==> src/rtl/full_mat_ctrl.sv <==
// rtl/full_mat_ctrl.sv - host register file and run sequencer for the full_mat datapath
//
// Ports:
//   clk, rst           clock and asynchronous active-low reset
//   chipselect, write, read, address[5:0], writedata[31:0]
//                      slave bus; strobes qualified by chipselect
//   readdata[31:0]     registered read data, valid the cycle after a read strobe
//   irq                level interrupt, registered done & irq_en
//   fm_en, fm_rst      full_mat enable and active-high reset
//   fm_dh_param        6 joints x 4 params (theta, a, d, alpha) shadow registers
//   fm_full_matrix     4x4 row-major result from full_mat, latched on capture
module full_mat_ctrl #(
    parameter int CLR_CYCLES = 6,
    parameter int RUN_CYCLES = 90,
    parameter int DATA_W     = 27
) (
    input  logic                          clk,
    input  logic                          rst,
    input  logic                          chipselect,
    input  logic                          write,
    input  logic                          read,
    input  logic [5:0]                    address,
    input  logic [31:0]                   writedata,
    output logic [31:0]                   readdata,
    output logic                          irq,
    output logic                          fm_en,
    output logic                          fm_rst,
    output logic [5:0][3:0][DATA_W-1:0]   fm_dh_param,
    input  logic [3:0][3:0][DATA_W-1:0]   fm_full_matrix
);

    localparam int CNT_MAX = (RUN_CYCLES > CLR_CYCLES) ? RUN_CYCLES : CLR_CYCLES;
    localparam int CNT_W   = $clog2(CNT_MAX);

    typedef enum logic [2:0] {
        S_IDLE,
        S_CLEAR,
        S_RUN,
        S_CAPTURE,
        S_DONE
    } state_t;

    state_t                        state_q, state_d;
    logic [CNT_W-1:0]              cnt_q, cnt_d;
    logic [5:0][3:0][DATA_W-1:0]   param_q, param_d;
    logic [3:0][3:0][DATA_W-1:0]   result_q, result_d;
    logic                          irq_en_q, irq_en_d;
    logic                          done_q, done_d;
    logic                          err_q, err_d;
    logic                          irq_q, irq_d;
    logic [31:0]                   readdata_q, readdata_d;

    logic        busy;
    logic        wr_en, rd_en;
    logic        param_hit, ctrl_hit, status_hit, result_hit;
    logic        start_req, abort_req, done_clr, err_clr, err_set;
    logic [31:0] rd_word;

    // Upper write-data bits beyond the parameter width carry no meaning.
    logic unused_wdata;
    assign unused_wdata = ^writedata[31:DATA_W];

    function automatic logic [31:0] sext(input logic [DATA_W-1:0] v);
        return {{(32 - DATA_W){v[DATA_W-1]}}, v};
    endfunction

    // Bus decode
    always_comb begin
        wr_en      = chipselect & write;
        rd_en      = chipselect & read;
        param_hit  = (address < 6'd24);
        ctrl_hit   = (address == 6'h18);
        status_hit = (address == 6'h19);
        result_hit = (address[5:4] == 2'b10);
        // Abort dominates start when both bits arrive in one write.
        start_req  = wr_en & ctrl_hit & writedata[0] & ~writedata[1];
        abort_req  = wr_en & ctrl_hit & writedata[1];
        done_clr   = wr_en & status_hit & writedata[1];
        err_clr    = wr_en & status_hit & writedata[2];
    end

    // State register and all other flops
    always_ff @(posedge clk or negedge rst) begin
        if (!rst) begin
            state_q    <= S_IDLE;
            cnt_q      <= '0;
            param_q    <= '0;
            result_q   <= '0;
            irq_en_q   <= 1'b0;
            done_q     <= 1'b0;
            err_q      <= 1'b0;
            irq_q      <= 1'b0;
            readdata_q <= '0;
        end else begin
            state_q    <= state_d;
            cnt_q      <= cnt_d;
            param_q    <= param_d;
            result_q   <= result_d;
            irq_en_q   <= irq_en_d;
            done_q     <= done_d;
            err_q      <= err_d;
            irq_q      <= irq_d;
            readdata_q <= readdata_d;
        end
    end

    // Next-state logic
    always_comb begin
        state_d = state_q;
        cnt_d   = cnt_q;
        unique case (state_q)
            S_IDLE, S_DONE: begin
                if (start_req) begin
                    state_d = S_CLEAR;
                    cnt_d   = CNT_W'(CLR_CYCLES - 1);
                end else if (state_q == S_DONE && done_clr) begin
                    state_d = S_IDLE;
                end
            end
            S_CLEAR: begin
                if (abort_req) begin
                    state_d = S_IDLE;
                end else if (cnt_q == '0) begin
                    state_d = S_RUN;
                    cnt_d   = CNT_W'(RUN_CYCLES - 1);
                end else begin
                    cnt_d = cnt_q - CNT_W'(1);
                end
            end
            S_RUN: begin
                if (abort_req) begin
                    state_d = S_IDLE;
                end else if (cnt_q == '0) begin
                    state_d = S_CAPTURE;
                end else begin
                    cnt_d = cnt_q - CNT_W'(1);
                end
            end
            S_CAPTURE: state_d = S_DONE;
            default:   state_d = S_IDLE;
        endcase
    end

    // State-decoded outputs; fm_rst comes straight from the state register so
    // reset forces it high without waiting for a clock.
    always_comb begin
        busy   = (state_q == S_CLEAR) || (state_q == S_RUN) || (state_q == S_CAPTURE);
        fm_en  = (state_q == S_RUN);
        fm_rst = (state_q != S_RUN);
    end

    // Register file, status bits and read path
    always_comb begin
        param_d    = param_q;
        result_d   = result_q;
        irq_en_d   = irq_en_q;
        done_d     = done_q;
        err_d      = err_q;
        readdata_d = readdata_q;
        rd_word    = '0;

        err_set = busy & ((wr_en & param_hit) | start_req);

        if (wr_en && param_hit && !busy)
            param_d[address[4:2]][address[1:0]] = writedata[DATA_W-1:0];

        if (wr_en && ctrl_hit)
            irq_en_d = writedata[2];

        if (state_q == S_CAPTURE)
            result_d = fm_full_matrix;

        // Capture setting done takes priority over a coincident W1C.
        if (state_q == S_CAPTURE)
            done_d = 1'b1;
        else if ((start_req && !busy) || done_clr)
            done_d = 1'b0;

        if (err_set)
            err_d = 1'b1;
        else if (err_clr)
            err_d = 1'b0;

        irq_d = done_q & irq_en_q;

        if (param_hit)
            rd_word = sext(param_q[address[4:2]][address[1:0]]);
        else if (ctrl_hit)
            rd_word = {29'b0, irq_en_q, 2'b0};
        else if (status_hit)
            rd_word = {29'b0, err_q, done_q, busy};
        else if (result_hit)
            rd_word = sext(result_q[address[3:2]][address[1:0]]);

        if (rd_en)
            readdata_d = rd_word;
    end

    assign readdata    = readdata_q;
    assign irq         = irq_q;
    assign fm_dh_param = param_q;

endmodule

==> config.mk <==
export PLATFORM = ihp-sg13g2
export DESIGN_NAME = full_mat_ctrl
export DESIGN_NICKNAME = d
export VERILOG_FILES = /design/src/rtl/full_mat_ctrl.sv
export SDC_FILE = /design/constraint.sdc
export NUM_CORES = 2
export LEC_CHECK = 0
export ABC_AREA = 1
export BUFFER_PORTS_ARGS = -buffer_cell sg13g2_buf_2
export CORE_UTILIZATION = 55
export DETAILED_ROUTE_END_ITERATION = 7
export HOLD_SLACK_MARGIN = 0.08
export PLACE_DENSITY = 0.87
export SLEW_MARGIN = 10
export SYNTH_ARGS = -nofsm -noshare
export SYNTH_HDL_FRONTEND = slang
export SYNTH_SLANG_ARGS = --single-unit
==> constraint.sdc <==
create_clock -name clk -period 1.45 [get_ports clk]
set_input_delay 0.145 -clock clk [delete_from_list [all_inputs] [get_ports clk]]
set_output_delay 0.145 -clock clk [all_outputs]
set_load 0.01 [all_outputs]
==> results.cfg <==
[clocking]
clock_path_buffers = 4
cts_buffers = 190
cts_root_buffer = buf_16
insertion_delay_ns = 0.43
htree_levels = 5
cts_tree = built
cts_sinks = 1121
clkTransAtPathRegs_ns = 0.02

[power_and_ir_drop]
powerDensity_nw_per_um2 = 638
power_frac_comb_pct = 9.0
power_leakage_nw = 4090
ir_drop_mv = 30.0
clockPowerShare_pct = 37.5
p_switching_mw = 17.2
p_total_mw = 84.6
switching_share_pct = 20.3
seq_power_share_pct = 53.5
intPower_mw = 67.4

[drt]
drt_iter0_markers = 11100
post_drt_wl_per_cell_um = 51.7
wirelength_mm = 437
ant_nets = 0
routed_via_density = 7.89
drc = 0
vias = 66700
drt_pre_antenna_iters = 8

[logic_synthesis]
synth_area_um2 = 97100
synth_cells = 5947
ys_types = 28
synth_nets = 6422
syn_area_per_cell_um2 = 16.3
yosysWarnings = 1
ys_ff_latch = 1121
synth_seq_area_share_pct = 56.5

[setup_path]
cp_slowest_cell = buf_1
path_depth = 13
critPathArrivalTime_ns = 1.83
path_buf_inv = 5
crit_family = buffers and inverters
crit_end = readdata[10]
rr_endpoint = readdata[15]
timing.rr.start = result_q[123]
cp_cell_sequence = buf_2 > inv_8 > buf_1 > buf_2 > nand3_1 > nand2_1 > nor2_1 > a21oi_1 > nor2_1 > nand2_1 > nand2_1 > buf_4 > a21oi_1
crit_start = address[2]
crit_required_ns = 1.75
rr_worst_depth = 11
r2r_setup_slack_ns = -0.03
critical_path_class = primary input to register
cpPeakStageDelay_ns = 0.30
worst_path_most_repeated_cell = nand2_1
critPathLaunchType = primary input
worst_setup_path_end_kind = register
path_max_fanout = 8

[sta]
setup_slack_ns = -0.0846
fmax_mhz = 652
setup_viol = 12
slew_headroom_pct = 86.3
rsz0062_at_grt = yes
setup_tns_ns = -0.368
skew_ns = 0.0223
hold_viol = 0
drv_fanout = 1
period_share_pct = 106
slew_violations = 0
finalCriticalPeriod_ns = 1.53
max_slew.worst_pin.slew_ns = 0.344

[global_routing]
grt_max_degree = 17
grt_pass1_vias = 59300
antenna_found_initial = 0
grt_overflow_total = 0
grt.total_usage_pct = 25.7
grt_pass1_wl_mm = 583

[placed_design]
place_ws_ns = -0.426
port_buffers = 1152
place_congestion = 0.686
place_hpwl_mm = 282

[layout]
fill_cells = 5831
drive_above_1_share_pct = 23.2
multi_input_area_um2 = 35500
regArea_um2 = 54900
nets = 8913
synthToLayoutAreaGrowth_pct = 36.4

[floorplan]
dieWidth_um = 455
n_tap_cell = 0
num_io_pins = 1158
core_region_area_um2 = 174000
dieArea_um2 = 207000
rows = 110
die_y_um = 455
start_util_pct = 55.7

[run]
drv_cap = 0

[outcome]
violations = max-fanout violations, negative setup slack
status = finished with violations

[worst_hold_path]
hp-start = read
hold_depth = 5
hold_path_class = primary input to register
==> flip-flops by register name, summed over array words and instances, names as in the netlist <==
signal / flops
fm_dh_param: 648
irq_en_q: 1
done_q: 1
readdata: 27
state_q: 3
irq: 1
cnt_q: 7
err_q: 1
result_q: 432
==> final cells by class <==
class | count | area share (%)
inverters | 247 | 1.03
flip-flops and latches | 1121 | 41.5
clock buffers | 204 | 6.98
clock inverters | 1 | 0.00411
multi-input cells | 4092 | 26.8
repair buffers | 2786 | 23.7
diodes | 2 | 0.00822
==> cell usage in the layout (no fill, tap or decap), types with 2 or more instances in the layout <==
| master | count |
|---|---|
| a21oi_1 | 438 |
| a21oi_2 | 4 |
| a22oi_1 | 81 |
| and2_1 | 3 |
| antennanp | 2 |
| buf_1 | 621 |
| buf_16 | 220 |
| buf_2 | 1347 |
| buf_4 | 173 |
| buf_8 | 169 |
| dfrbpq_1 | 1117 |
| dfrbpq_2 | 4 |
| dlygate4sd3_1 | 460 |
| inv_1 | 244 |
| inv_2 | 3 |
| mux2_1 | 230 |
| nand2_1 | 1723 |
| nand2_2 | 17 |
| nand2b_1 | 10 |
| nand2b_2 | 2 |
| nand3_1 | 309 |
| nor2_1 | 493 |
| nor2_2 | 15 |
| nor2b_1 | 60 |
| nor2b_2 | 3 |
| nor3_1 | 6 |
| nor3_2 | 3 |
| o21ai_1 | 692 |
==> worst reg2reg max path, stage delays in order (launching register included) <==
cell      delay (ns)
dfrbpq_1        0.21
inv_1           0.13
nand2_1         0.11
nand3_1         0.12
nand3_1         0.16
nand2_1         0.07
nand2_1         0.12
nor2_1          0.15
nor2_1          0.07
nor2_1          0.06
buf_2           0.08
a21oi_1         0.07
==> power groups by stage <==
stage / logic (mW) / clock network (mW) / registers, mW
3_3_place_gp: 5.80 / 0 / 45.2
5_1_grt: 7.81 / 32.2 / 45.2
6_report: 7.61 / 31.7 / 45.2
2_1_floorplan: 2.03 / 0 / 44.9
4_1_cts: 7.00 / 30.4 / 45.0
3_5_place_dp: 6.01 / 0 / 45.2
==> synthesized netlist by cell type, drive strengths merged <==
| cell | instances | share of area [%] |
|---|---|---|
| o21ai | 692 | 6.5 |
| dfrbpq | 1121 | 57 |
| nor2b | 63 | 0.60 |
| nand3 | 309 | 2.9 |
| xor2 | 1 | 0.015 |
| inv | 247 | 1.4 |
| nor2 | 508 | 3.8 |
| nand3b | 1 | 0.013 |
| nor3 | 9 | 0.11 |
| and2 | 3 | 0.028 |
| mux2 | 230 | 4.3 |
| xnor2 | 1 | 0.015 |
| a21oi | 442 | 4.1 |
| a22oi | 81 | 0.90 |
| nand2b | 12 | 0.12 |
| nand2 | 1740 | 13 |
| buf | 487 | 5.6 |
==> timing repair <==
action,in CTS,in global routing
pin swaps,1,3
setup buffers,2,9
endpoints found under the hold margin,532,0
gates resized for setup,4,39
hold buffers,460,0
setup endpoints to repair,220,239
==> kinds of logic after synthesis <==
logic type	after synthesis	synth area share [%]
AO/OA/AOI/OAI	1215	11.5
buffers and inverters	734	7.03
AND/OR/NAND/NOR	2645	20.6
flip-flops	1121	56.5
XOR/XNOR	2	0.0299
multiplexers	230	4.30
==> per-layer routing <==
layer	track usage, %	routed length, µm
Metal5	0.712	10000
Metal3	36.0	168000
Metal2	56.5	163000
Metal4	12.7	97100
==> worst min path at each step <==
stage	endpoint	slack [ns]
after floorplan	cnt_q[0]	0.24
after global placement	result_q[276]	0.28
after detailed placement	result_q[280]	0.29
after CTS	err_q	0.08
after global routing	fm_dh_param[166]	0.09
final	readdata[1]	0.16
==> metrics by stage <==
step	area, µm²	hold slack (ns)	util, %	cells
finish	132000	0.155	76.0	8453
global placement	115000	0.282	66.2	7769
global route	132000	0.0866	75.9	8451
detailed placement	115000	0.288	66.2	7775
floorplan	97100	0.242	-	5947
CTS	132000	0.0814	75.8	8442
No activity file was read; power rests on OpenSTA's default activity.
